$ cat src/rtl/bit_serial_alu_ctrl.sv
// Bit-serial sequencer for an external 1-bit ALU slice.
// Operands are latched on start and fed to the slice LSB first, one bit pair per
// cycle. Carry/borrow are held in registers between bits, and slice results are
// shifted into the result register from the top.
module bit_serial_alu_ctrl #(
    parameter int unsigned WIDTH = 8
) (
    input  logic             clk,
    input  logic             rst,
    input  logic             start,
    input  logic [2:0]       op,
    input  logic [WIDTH-1:0] a,
    input  logic [WIDTH-1:0] b,
    output logic             busy,
    output logic             done,
    output logic [WIDTH-1:0] result,
    output logic             flag,
    output logic             zero,
    output logic             alu_a0,
    output logic             alu_b0,
    output logic             alu_c_in,
    output logic             alu_b_in,
    output logic [2:0]       alu_sel,
    input  logic             alu_y,
    input  logic             alu_c_out,
    input  logic             alu_b_out
);

    localparam int unsigned CntW = $clog2(WIDTH);
    localparam logic [CntW-1:0] LastBit = CntW'(WIDTH - 1);

    typedef enum logic [1:0] {StIdle, StRun, StDone} state_e;

    state_e           state_q, state_d;
    logic [WIDTH-1:0] a_q, a_d;
    logic [WIDTH-1:0] b_q, b_d;
    logic [2:0]       op_q, op_d;
    logic             carry_q, carry_d;
    logic             borrow_q, borrow_d;
    logic [CntW-1:0]  cnt_q, cnt_d;
    logic [WIDTH-1:0] result_q, result_d;
    logic             flag_q, flag_d;
    logic             zero_q, zero_d;
    logic [WIDTH-1:0] shifted;

    // Result register after this cycle's slice bit enters at the MSB.
    assign shifted = {alu_y, result_q[WIDTH-1:1]};

    // Next-state logic: accept in idle, shift one bit per run cycle, finalise flags.
    always_comb begin
        state_d  = state_q;
        a_d      = a_q;
        b_d      = b_q;
        op_d     = op_q;
        carry_d  = carry_q;
        borrow_d = borrow_q;
        cnt_d    = cnt_q;
        result_d = result_q;
        flag_d   = flag_q;
        zero_d   = zero_q;
        unique case (state_q)
            StIdle: begin
                if (start) begin
                    a_d      = a;
                    b_d      = b;
                    op_d     = op;
                    carry_d  = 1'b0;
                    borrow_d = 1'b0;
                    cnt_d    = '0;
                    state_d  = StRun;
                end
            end
            StRun: begin
                result_d = shifted;
                a_d      = a_q >> 1;
                b_d      = b_q >> 1;
                carry_d  = alu_c_out;
                borrow_d = alu_b_out;
                cnt_d    = cnt_q + 1'b1;
                // Previous op's flags stay visible until the new op starts shifting.
                if (cnt_q == '0) begin
                    flag_d = 1'b0;
                    zero_d = 1'b0;
                end
                if (cnt_q == LastBit) begin
                    state_d = StDone;
                    flag_d  = (op_q == 3'b000) ? alu_c_out :
                              (op_q == 3'b001) ? alu_b_out : 1'b0;
                    zero_d  = (shifted == '0);
                end
            end
            StDone: begin
                state_d = StIdle;
            end
            default: begin
                state_d = StIdle;
            end
        endcase
    end

    // State registers with synchronous active-high reset.
    always_ff @(posedge clk) begin
        if (rst) begin
            state_q  <= StIdle;
            a_q      <= '0;
            b_q      <= '0;
            op_q     <= '0;
            carry_q  <= 1'b0;
            borrow_q <= 1'b0;
            cnt_q    <= '0;
            result_q <= '0;
            flag_q   <= 1'b0;
            zero_q   <= 1'b0;
        end else begin
            state_q  <= state_d;
            a_q      <= a_d;
            b_q      <= b_d;
            op_q     <= op_d;
            carry_q  <= carry_d;
            borrow_q <= borrow_d;
            cnt_q    <= cnt_d;
            result_q <= result_d;
            flag_q   <= flag_d;
            zero_q   <= zero_d;
        end
    end

    // Host status and slice drives; slice inputs are forced low outside RUN.
    always_comb begin
        busy     = (state_q == StRun);
        done     = (state_q == StDone);
        result   = result_q;
        flag     = flag_q;
        zero     = zero_q;
        alu_a0   = busy & a_q[0];
        alu_b0   = busy & b_q[0];
        alu_c_in = busy & carry_q;
        alu_b_in = busy & borrow_q;
        alu_sel  = busy ? op_q : 3'b000;
    end

endmodule

$ cat config.mk
export PLATFORM = ihp-sg13g2
export DESIGN_NAME = bit_serial_alu_ctrl
export DESIGN_NICKNAME = d
export VERILOG_FILES = /design/src/rtl/bit_serial_alu_ctrl.sv
export SDC_FILE = /design/constraint.sdc
export NUM_CORES = 1
export LEC_CHECK = 0
export BUFFER_PORTS_ARGS = -buffer_cell sg13g2_buf_2
export CAP_MARGIN = 20
export CORE_MARGIN = 22
export CORE_UTILIZATION = 37
export CTS_CLUSTER_SIZE = 7
export DETAILED_ROUTE_END_ITERATION = 7
export PLACE_DENSITY = 0.58
export RECOVER_POWER = 100
export SLEW_MARGIN = 30
export SYNTH_ARGS = -nofsm -noshare
export SYNTH_HDL_FRONTEND = slang
export SYNTH_SLANG_ARGS = --single-unit
$ cat constraint.sdc
create_clock -name clk -period 0.95 [get_ports clk]
set_input_delay 0.0475 -clock clk [delete_from_list [all_inputs] [get_ports clk]]
set_output_delay 0.0475 -clock clk [all_outputs]
set_load 0.01 [all_outputs]
# After elaboration in Yosys (flattened, before gate mapping)
# Cells that the tools add are included.
totals:
  latchBits: 0
  rom_bits: 0
  inputBits: 25
  memories: 0
  output_inout_bits: 19
  mem_bits_rw: 0
  reg_bits: 36
op_classes:
  reduce_logical: 10
  shifts: 0
  n_div: 0
  add_sub_neg: 1
  multipliers: 0
  n_lt_le_gt_ge: 0
  n_bitwise: 4
  n_eq_ne: 6
  mux: 18
ops:
  columns: ["operator", "count"]
  rows:
  - ["8-bit case mux with 2 select lines", 2]
  - ["8-bit two-way mux", 2]
  - ["8-bit logical NOT", 1]
  - ["2-bit AND reduction", 4]
  - ["3-bit logical NOT", 2]
  - ["1-bit two-way mux", 6]
  - ["3-bit two-way mux", 2]
  - ["3-bit case mux with 2 select lines", 1]
  - ["1-bit AND", 4]
  - ["2-bit two-way mux", 2]
  - ["1-bit case mux with 2 select lines", 2]
  - ["2-bit case mux with 2 select lines", 1]
  - ["2-bit nonzero test", 2]
  - ["3-bit by 1-bit adder with 3-bit output, second input constant", 1]
  - ["3-bit by 1-bit == test with 1-bit output, second input constant", 1]
  - ["3-bit == test, second input constant", 1]
  - ["2-bit by 1-bit == test with 1-bit output, second input constant", 1]
  - ["2-bit == test, second input constant", 1]
  - ["2-bit logical NOT", 1]
  - ["2-bit by 1-bit != test with 1-bit output, second input constant", 1]
  - ["2-bit != test, second input constant", 1]

# Logic depth before layout (Yosys ltp)
# Gate-level depths: netlist of run 1.
depth:
  depth_word: 4
  depth_mapped: 6
  mapped_depth_nobuf: 5

# Worst setup path after synthesis of run 1
# No wires, ideal clock.
synth_timing:
  path_type: "register -> register"
  startpoint: "register state_q[1]"
  endpoint: "register b_q[0]"
  path_stages_with_launch: 7
  path_buffers: 2
  setup_slack_ns: 0.070
  period_less_slack_ns: 0.880
  setup_time_ns: 0.127
  arrival_time_ns: 0.753
  cell_sequence: "dfrbpq_1 nand2b_2 buf_8 buf_8 mux2_1 nor2_2 nor3_2"
synth_between:
  elab_chain_cells: 3
synth_lines:
  columns: ["element", "line_no", "source"]
  rows:
  - ["start, declared", "34", "state_e state_q, state_d;"]
  - ["start signal, assigned", "104", "state_q <= StIdle;"]
  - ["start signal, assigned", "115", "state_q <= state_d;"]
  - ["2-bit by 1-bit == test with 1-bit output or 2-bit logical NOT (tied branches)", "61", "unique case (state_q)"]
  - ["2-bit nonzero test (no source line) or 2-bit != test (tied branches)", null, null]
  - ["2-bit AND reduction (no source line)", null, null]
  - ["end signal, assigned", "106", "b_q <= '0;"]
  - ["end signal, assigned", "117", "b_q <= b_d;"]
  - ["end, declared", "36", "logic [WIDTH-1:0] b_q, b_d;"]
# Several ways; a longest one is shown, not always the timed one.
# A chain may end at the register's enable or synchronous reset.

# Worst setup path after layout of run 1
layout_timing:
  startpoint: "register state_q[1]"
  endpoint: "output port alu_sel[0]"
layout_between:
  elab_chain_cells: 2
layout_lines:
  columns: ["element", "line_no", "source"]
  rows:
  - ["2-bit by 1-bit == test with 1-bit output", "130", "busy = (state_q == StRun);"]
  - ["3-bit two-way mux", "139", "alu_sel = busy ? op_q : 3'b000;"]
  - ["end, declared", "23", "output logic [2:0] alu_sel,"]
# Every way passes these cells.

==> results.sh, run 1 <==
export IMPL_clock_skew_ns=0.00329
export IMPL_dr_wl_metal4_um=27
export IMPL_nWellTaps=0
export IMPL_cts_tree="done"
export IMPL_slew_headroom_pct=91.4
export IMPL_wire_per_inst_um=20.4
export IMPL_whs_ns=0.0268
export IMPL_drv_fanout=0
export IMPL_path_cells="nand2b_2 > inv_8 > buf_16 > and2_1 > buf_2"
export IMPL_outcome="completed"
export IMPL_path_buf_inv=3
export IMPL_dr_first_iter_drc_count=80
export IMPL_path_clk_slew_ns=0.04
export IMPL_netlist_area_um2=3450
export IMPL_r2r_slack_ns=0.04
export IMPL_critPathTopFamily="simple AND/OR/NAND/NOR gates"
export IMPL_maxSlewViolCount=0
export IMPL_grt_pass1_vias=1572
export IMPL_firstDrtPassIters=4
export IMPL_cts_buffers=9
export IMPL_cp_slowest_cell="dfrbpq_1"
export IMPL_seq_area_frac_synth_pct=51.1
export IMPL_dpl_worst_slack_ns=0.0292
export IMPL_final_common_cell="tiehi"
export IMPL_rsz0062_at_grt="true"
export IMPL_cts_num_sinks=36
export IMPL_via_per_inst=4.85
export IMPL_wl_metal2_um=3580
export IMPL_coreArea_um2=9120
export IMPL_synth_ff_type="dfrbpq_1"
export IMPL_ys_seq_elements=36
export IMPL_critPathLaunchType="flip-flop"
export IMPL_max_stage_delay_ns=0.18
export IMPL_cp_required_ns=0.90
export IMPL_fin_crit_ns=0.921
export IMPL_hold_path_startpoint="alu_c_out"
export IMPL_hold_end="carry_q"
export IMPL_wl_metal3_um=2580
export IMPL_antenna_found_initial=0
export IMPL_r2r_start="state_q[1]"
export IMPL_setup_violations=0
export IMPL_hold_violations=0
export IMPL_die_area_um2=19800
export IMPL_worst_pin_slew_ns=0.215
export IMPL_cts_max_level=3
export IMPL_synth_cell_types=30
export IMPL_ant_nets=0
export IMPL_drive_gt1_share_pct=25.1
export IMPL_grt_max_degree=9
export IMPL_ctsRootBufferMaster="buf_4"
export IMPL_route_vias_total=1470
export IMPL_peakVddDrop_mv=7.01
export IMPL_netlist_instances=194
export IMPL_fin_area_um2=4480
export IMPL_crit_type="reg2out"
export IMPL_drc=0
export IMPL_clk_latency_ns=0.23
export IMPL_antenna_cells=0
export IMPL_n_fill_cell=555
export IMPL_postSynthAreaPerCell_um2=17.8
export IMPL_clockBufferDepth=2
export IMPL_setup_tns_final_ns=0
export IMPL_finalWirelength_um=6180
export IMPL_grt_pass1_wl_um=9850
export IMPL_mostFrequentLayoutCells="tiehi, dfrbpq_1, buf_2"
export IMPL_p_leak_nw=311
export IMPL_hold_depth=3
export IMPL_end_kind="primary output"
export IMPL_nets=326
export IMPL_die_width_um=141
export IMPL_area_growth_pct=29.9
export IMPL_fin_crit_sh_pct=97.0
export IMPL_holdCritPathClass="in2reg"
export IMPL_initial_core_util_pct=37.9
export IMPL_dieHeight_um=141
export IMPL_rows=25
export IMPL_yosys_warnings=1
export IMPL_placed_area_um2=4150
export IMPL_fin_ws_ns=0.0286
export IMPL_io_buffers=43
export IMPL_grt_overflow=0
export IMPL_arrival_ns=0.87
export IMPL_r2r_cells=6
export IMPL_r2r_end="b_q[1]"
export IMPL_gp_congestion=0.493
export IMPL_powerDensity_nw_per_um2=724
export IMPL_cp_max_fo=8
export IMPL_grt_use_total_pct=4.61
export IMPL_fmax_mhz=1090
export IMPL_hpwlAfterDp_um=4840
export IMPL_io_pins=44
export IMPL_maxCapViolCount=0
-- layout make-up --
class / instances / area [um^2] / area share [%]
clock buffers: 9 / 131 / 2.91
clock inverters: 4 / 21.8 / 0.486
inverters: 3 / 29.0 / 0.648
multi-input cells: 142 / 1500 / 33.4
flip-flops and latches: 36 / 1770 / 39.4
tie cells: 36 / 261 / 5.83
repair buffers: 73 / 777 / 17.3
-- power breakdown --
part | switching (mW) | internal [mW]
sequential | 0.0268 | 2.14
clock | 0.351 | 0.359
combinational | 0.171 | 0.202
-- how the worst max path moves through the flow --
| stage | start | to | slack, ns | cells after the start |
|---|---|---|---|---|
| global placement | state_q[1] | op_q[1] | 0.07 | 5 |
| detailed placement | state_q[0] | a_q[4] | 0.03 | 5 |
| floorplan | state_q[1] | b_q[0] | 0.07 | 6 |
| CTS | state_q[1] | a_q[2] | 0.0007 | 6 |
| global route | state_q[1] | alu_b_in | -0.04 | 5 |
| finish | state_q[1] | alu_sel[0] | 0.03 | 5 |
-- state kept, by name, indices dropped and copies added, names as in the netlist --
register and flops:
a_q 8, b_q 8, borrow_q 1, carry_q 1
cnt_q 3, flag 1, op_q 3, result 8
state_q 2, zero 1
-- worst register-to-register path, delay by kind of cell (launching register included) --
family	cells	stage delay [ns]
buf+inv	2	0.21
flops	1	0.18
mux	1	0.13
simple gates	3	0.27
-- synthesized netlist by cell type (all sizes together), types with 2 or more instances --
| cell type | number | area share, % |
|---|---|---|
| a22oi | 5 | 1.6 |
| nor2 | 36 | 8.2 |
| nor4 | 2 | 0.63 |
| nor2b | 8 | 2.1 |
| dfrbpq | 36 | 51 |
| inv | 3 | 0.84 |
| nand2 | 22 | 4.7 |
| o21ai | 4 | 1.1 |
| buf | 12 | 5.5 |
| mux2 | 18 | 9.5 |
| a21oi | 14 | 4.0 |
| nand2b | 2 | 0.68 |
| and2 | 10 | 2.6 |
| nor3 | 16 | 5.5 |
-- per-stage QoR --
stage               utilization [%]  power [mW]  std cells
floorplan                         -        2.42        229
global placement               45.5        2.51        285
detailed placement             45.5        2.51        285
CTS                            47.7        3.24        300
global route                   49.2        3.39        303
finish                         49.2        3.25        303
-- cells by family after synthesis --
| family | synth area share, % |
|---|---|
| AND/OR/NAND/NOR | 25.9 |
| buffers and inverters | 6.31 |
| AO/OA/AOI/OAI | 6.99 |
| flip-flops | 51.1 |
| multiplexers | 9.46 |
| other | 0.210 |
-- metal layers --
layer,global-route usage (%),vias to the layer above,share of wire (%)
Metal2,12.3,595,58
Metal1,-,866,-
Metal4,0,0,0.44
Metal3,6.82,9,42
Metal5,0,-,0
-- timing repair --
action / 4_1_cts / 5_1_grt
pin swaps: 0 / 2
setup buffers: 1 / 3
endpoints found under the setup margin: 6 / 22
hold endpoints to repair: 1 / 0
resized for setup: 5 / 14
hold buffers: 1 / 0
No activity file was read; power rests on OpenSTA's default activity.
==> run 2, diff against run 1 <==
- ABC_AREA: default -> 1
- CORE_UTILIZATION: 37 -> 49
- PLACE_DENSITY: 0.58 -> 0.76
==> results.sh, run 2 <==
export IMPL_maxCapViolCount=0
export IMPL_worst_pin_slew_ns=0.182
export IMPL_gp_congestion=0.523
export IMPL_drive_gt1_share_pct=20.6
export IMPL_dr_first_iter_drc_count=71
export IMPL_antenna_cells=0
export IMPL_dieHeight_um=125
export IMPL_area_growth_pct=33.8
export IMPL_nWellTaps=0
export IMPL_final_common_cell="a21oi_1"
export IMPL_yosys_warnings=1
export IMPL_fin_ws_ns=-0.0335
export IMPL_grt_use_total_pct=5.55
export IMPL_maxSlewViolCount=0
export IMPL_postSynthAreaPerCell_um2=16.1
export IMPL_synth_top_cells_by_count="a21oi_1, dfrbpq_1, o21ai_1, nor2_1, nor2b_1"
export IMPL_seq_area_frac_synth_pct=55.3
export IMPL_clockBufferDepth=2
export IMPL_clock_skew_ns=0.00566
export IMPL_path_clk_slew_ns=0.05
export IMPL_p_switching_uw=605
export IMPL_firstDrtPassIters=4
export IMPL_grt_overflow=0
export IMPL_violations="setup timing"
export IMPL_arrival_ns=1.08
export IMPL_cp_required_ns=1.05
export IMPL_hpwlAfterDp_um=4590
export IMPL_fmax_mhz=1020
export IMPL_cts_buffers=9
export IMPL_antenna_found_initial=0
export IMPL_drv_fanout=0
export IMPL_synth_top_cell_area_share_pct=55.3
export IMPL_finalWirelength_um=6040
export IMPL_wire_per_inst_um=19.7
export IMPL_rsz0062_at_grt="true"
export IMPL_crit_type="reg2reg"
export IMPL_cts_tree="done"
export IMPL_synthTopCellsByArea="dfrbpq_1, a21oi_1, o21ai_1, nor2b_1, nor2_1"
export IMPL_seqPwrFrac_pct=66.1
export IMPL_hold_violations=0
export IMPL_netlist_instances=198
export IMPL_synth_most_common_cell="a21oi_1"
export IMPL_route_vias_total=1525
export IMPL_ant_nets=0
export IMPL_netlist_area_um2=3190
export IMPL_dpl_worst_slack_ns=0.0808
export IMPL_powerDensity_nw_per_um2=787
export IMPL_ctsRootBufferMaster="buf_4"
export IMPL_setup_tns_final_ns=-0.0468
export IMPL_via_per_inst=4.98
export IMPL_grt_pass1_wl_um=9480
export IMPL_yosys_area_top_type="dfrbpq_1"
export IMPL_slew_headroom_pct=92.7
export IMPL_nets=329
export IMPL_clk_latency_ns=0.23
export IMPL_whs_ns=0.0264
export IMPL_drc=0
export IMPL_initial_core_util_pct=50.2
export IMPL_synth_ff_type="dfrbpq_1"
export IMPL_grt_pass1_vias=1552
export IMPL_die_width_um=125
export IMPL_cts_num_sinks=36
export IMPL_coreArea_um2=6360
export IMPL_switching_share_pct=18.0
export IMPL_peakVddDrop_mv=8.01
export IMPL_fin_crit_sh_pct=104
export IMPL_p_int_mw=2.76
export IMPL_p_leak_nw=158
export IMPL_combPwrFrac_pct=12.6
export IMPL_critPathLaunchType="flip-flop"
export IMPL_synth_cell_types=19
export IMPL_cp_max_fo=7
export IMPL_mostFrequentLayoutCells="a21oi_1, tiehi, dfrbpq_1"
export IMPL_holdCritPathClass="in2reg"
export IMPL_fin_crit_ns=0.984
export IMPL_grt_max_degree=9
export IMPL_ys_seq_elements=36
export IMPL_io_buffers=43
export IMPL_p_clk_share_pct=21.4
export IMPL_r2r_cells=8
export IMPL_hold_depth=3
export IMPL_outcome="finished with violations"
export IMPL_cts_max_level=3
export IMPL_setup_violations=3
export IMPL_rows=21
export IMPL_io_pins=44
export IMPL_die_area_um2=15600
export IMPL_end_kind="flip-flop"
-- run 2: changes by cell type in the layout (fill, tap and decap cells not counted), moves of 8 or more --
cell and change:
o21ai_1 +22, inv_1 +10, mux2_1 -18, nor2b_1 +8
and2_1 -10, a21oi_1 +31, nor3_2 -9, nor2_1 -10
nor2_2 -8
-- run 2: cell families after synthesis --
family | count (synthesis) | share of synthesized area (%)
buf+inv | 28 | 7.85
compound gates | 74 | 21.3
simple gates | 59 | 15.4
flops | 36 | 55.3
other cells | 1 | 0.227
-- run 2: final cells by class --
cell class / instances / area, um^2
fill: 319 / 2090
sequential: 36 / 1770
multi-input combinational: 133 / 1180
timing repair buffer: 72 / 813
tie: 36 / 261
clock buffer: 9 / 131
inverter: 16 / 102
clock inverter: 4 / 21.8
-- run 2: metal layers --
| metal | GRT usage (%) | vias up | routed length, um |
|---|---|---|---|
| Metal1 | - | 867 | - |
| Metal2 | 15.4 | 637 | 3580 |
| Metal3 | 7.76 | 21 | 2340 |
| Metal4 | 0 | 0 | 115 |
| Metal5 | 0 | - | 0 |
-- run 2: path summary, 6_finish.rpt --
kind	startpoint	end	slack [ns]
hold reg to reg	flag	flag	0.30
setup / recovery	state_q[1]	b_q[5]	-0.03
setup reg to reg	state_q[1]	b_q[5]	-0.03
hold / removal	b[0]	b_q[0]	0.03
-- run 2: worst max-delay path, cell delays in order, from the launching register on --
cell and delay [ns]:
dfrbpq_2 0.20, inv_4 0.03, nand2_2 0.06, buf_1 0.09, nand2_2 0.12, buf_8 0.12, buf_1 0.08, o21ai_1 0.10
a21oi_1 0.06
-- run 2: what timing repair did --
action                                 in CTS  in global routing
pin swaps                                   0                  3
setup endpoints to repair                   3                 18
hold buffers                                1                  0
setup buffers                               5                  6
endpoints found under the hold margin       1                  0
gates resized for setup                     6                 18
-- run 2: through the flow --
step	power, mW	util (%)	instances	instance area [um^2]
finish	3.36	67.1	306	4270
global placement	2.59	61.0	284	3880
global route	3.50	67.1	306	4270
detailed placement	2.59	61.0	284	3880
CTS	3.33	65.1	303	4140
floorplan	2.47	-	233	3450
-- run 2: power groups by stage --
stage	sequential, mW	clock (mW)	combinational [mW]
CTS	2.22	0.732	0.377
floorplan	2.24	0	0.228
detailed placement	2.24	0	0.348
finish	2.22	0.718	0.423
global placement	2.24	0	0.344
global route	2.23	0.802	0.469
==> run 3, diff against run 2 <==
- CORE_MARGIN: 22 -> 17
- CTS_CLUSTER_SIZE: 7 -> 4
- PLACE_DENSITY: 0.76 -> 0.88
==> results.sh, run 3 (synthesis gave the netlist of run 2 again) <==
export IMPL_outcome="completed"
export IMPL_cp_max_fo=6
export IMPL_gp_congestion=0.475
export IMPL_grt_pass1_vias=1566
export IMPL_finalWirelength_um=6210
export IMPL_path_cells="inv_4 > nand2_2 > buf_8 > buf_16 > nor2b_1 > buf_2"
export IMPL_slew_headroom_pct=92.6
export IMPL_cp_slowest_cell="dfrbpq_2"
export IMPL_fin_crit_ns=0.929
export IMPL_path_clk_slew_ns=0.04
export IMPL_die_area_um2=13200
export IMPL_holdCritPathClass="in2reg"
export IMPL_r2r_cells=7
export IMPL_drive_gt1_share_pct=19.6
export IMPL_firstDrtPassIters=4
export IMPL_worst_pin_slew_ns=0.185
export IMPL_end_kind="primary output"
export IMPL_cts_tree="done"
export IMPL_drv_fanout=0
export IMPL_mostFrequentLayoutCells="a21oi_1, tiehi, buf_2"
export IMPL_setup_violations=0
export IMPL_fin_crit_sh_pct=97.8
export IMPL_dr_wl_metal4_um=233
export IMPL_cts_num_sinks=36
export IMPL_arrival_ns=0.88
export IMPL_hold_depth=3
export IMPL_clock_skew_ns=0.00354
export IMPL_hpwlAfterDp_um=4660
export IMPL_grt_overflow=0
export IMPL_clockBufferDepth=2
export IMPL_crit_type="reg2out"
export IMPL_nWellTaps=0
export IMPL_hold_buffers=0
export IMPL_final_common_cell="a21oi_1"
export IMPL_peakVddDrop_mv=8.97
export IMPL_rsz0062_at_grt="true"
export IMPL_p_leak_nw=143
export IMPL_cts_max_level=3
export IMPL_max_stage_delay_ns=0.19
export IMPL_critPathLaunchType="flip-flop"
export IMPL_io_pins=44
export IMPL_antenna_cells=0
export IMPL_grt_use_total_pct=6.78
export IMPL_clk_latency_ns=0.22
export IMPL_die_width_um=115
export IMPL_via_per_inst=5.25
export IMPL_powerDensity_nw_per_um2=808
export IMPL_maxCapViolCount=0
export IMPL_grt_pass1_wl_um=9520
export IMPL_dieHeight_um=115
export IMPL_cts_buffers=9
export IMPL_grt_max_degree=9
export IMPL_coreArea_um2=6060
export IMPL_hold_violations=0
export IMPL_dpl_cell_count=284
export IMPL_wire_per_inst_um=20.6
export IMPL_layout_cells_non_filler=301
export IMPL_drc=0
export IMPL_dr_first_iter_drc_count=152
export IMPL_ant_nets=0
export IMPL_antenna_found_initial=0
export IMPL_cp_required_ns=0.90
export IMPL_maxSlewViolCount=0
export IMPL_route_vias_total=1579
export IMPL_io_buffers=43
export IMPL_fin_util_pct=67.5
export IMPL_wl_metal2_um=3660
export IMPL_ctsRootBufferMaster="buf_4"
export IMPL_rows=20
export IMPL_fmax_mhz=1080
export IMPL_area_growth_pct=28.2
export IMPL_wl_metal3_um=2320
export IMPL_nets=324
export IMPL_initial_core_util_pct=52.7
-- run 3: changes by cell type in the layout (fill, tap and decap cells not counted) --
cell / delta
buf_16: -2
buf_2: +1
buf_4: +1
buf_8: -4
dfrbpq_1: -1
dfrbpq_2: +1
dlygate4sd3_1: -1
nor2b_1: +1
nor2b_2: -1
-- run 3: per-stage QoR --
stage          power, mW  instance area, um^2  worst slack [ns]  TNS (ns)  hold slack, ns
4_1_cts             3.29                 4000           -0.0211   -0.0543          0.0170
3_3_place_gp        2.56                 3840             0.112         0           0.250
2_1_floorplan       2.47                 3450             0.233         0           0.176
3_5_place_dp        2.58                 3840            0.0608         0           0.255
5_1_grt             3.43                 4090           -0.0374    -0.321         0.00507
6_report            3.30                 4090            0.0211         0          0.0282
-- run 3: cell type report --
type / count / area (um^2)
multi-input cells: 133 / 1170
clock inverters: 4 / 21.8
inverters: 16 / 102
repair buffers: 67 / 635
fillers: 313 / 1970
clock buffers: 9 / 131
tie cells: 36 / 261
flip-flops and latches: 36 / 1770
-- run 3: per-layer routing --
layer   GRT usage [%]  up-vias  part of all wire [%]
Metal5              0        -                     0
Metal4              0        0                   3.8
Metal3           9.15       42                    37
Metal2           19.2      675                    59
Metal1              -      862                     -
-- run 3: power by group --
| group | internal [mW] | switching [mW] | total (mW) |
|---|---|---|---|
| sequential | 2.18 | 0.0427 | 2.22 |
| clock | 0.359 | 0.347 | 0.706 |
| combinational | 0.169 | 0.205 | 0.374 |
| total | 2.71 | 0.594 | 3.30 |
-- run 3: final timing paths --
path,from,endpoint,slack (ns)
max,state_q[1],alu_a0,0.02
min,op[1],op_q[1],0.03
max reg2reg,state_q[1],b_q[2],0.02
min reg2reg,flag,flag,0.30
-- run 3: worst max-delay path, delay by kind of cell, from the launching register on --
| family | cells | cell delay (ns) |
|---|---|---|
| flip-flops | 1 | 0.19 |
| AND/OR/NAND/NOR | 2 | 0.16 |
| buffers and inverters | 4 | 0.31 |
-- run 3: repair_timing --
item	CTS	global route
gates resized for setup	4	14
pin swaps	1	1
setup buffers	1	4
endpoints found under the setup margin	3	14
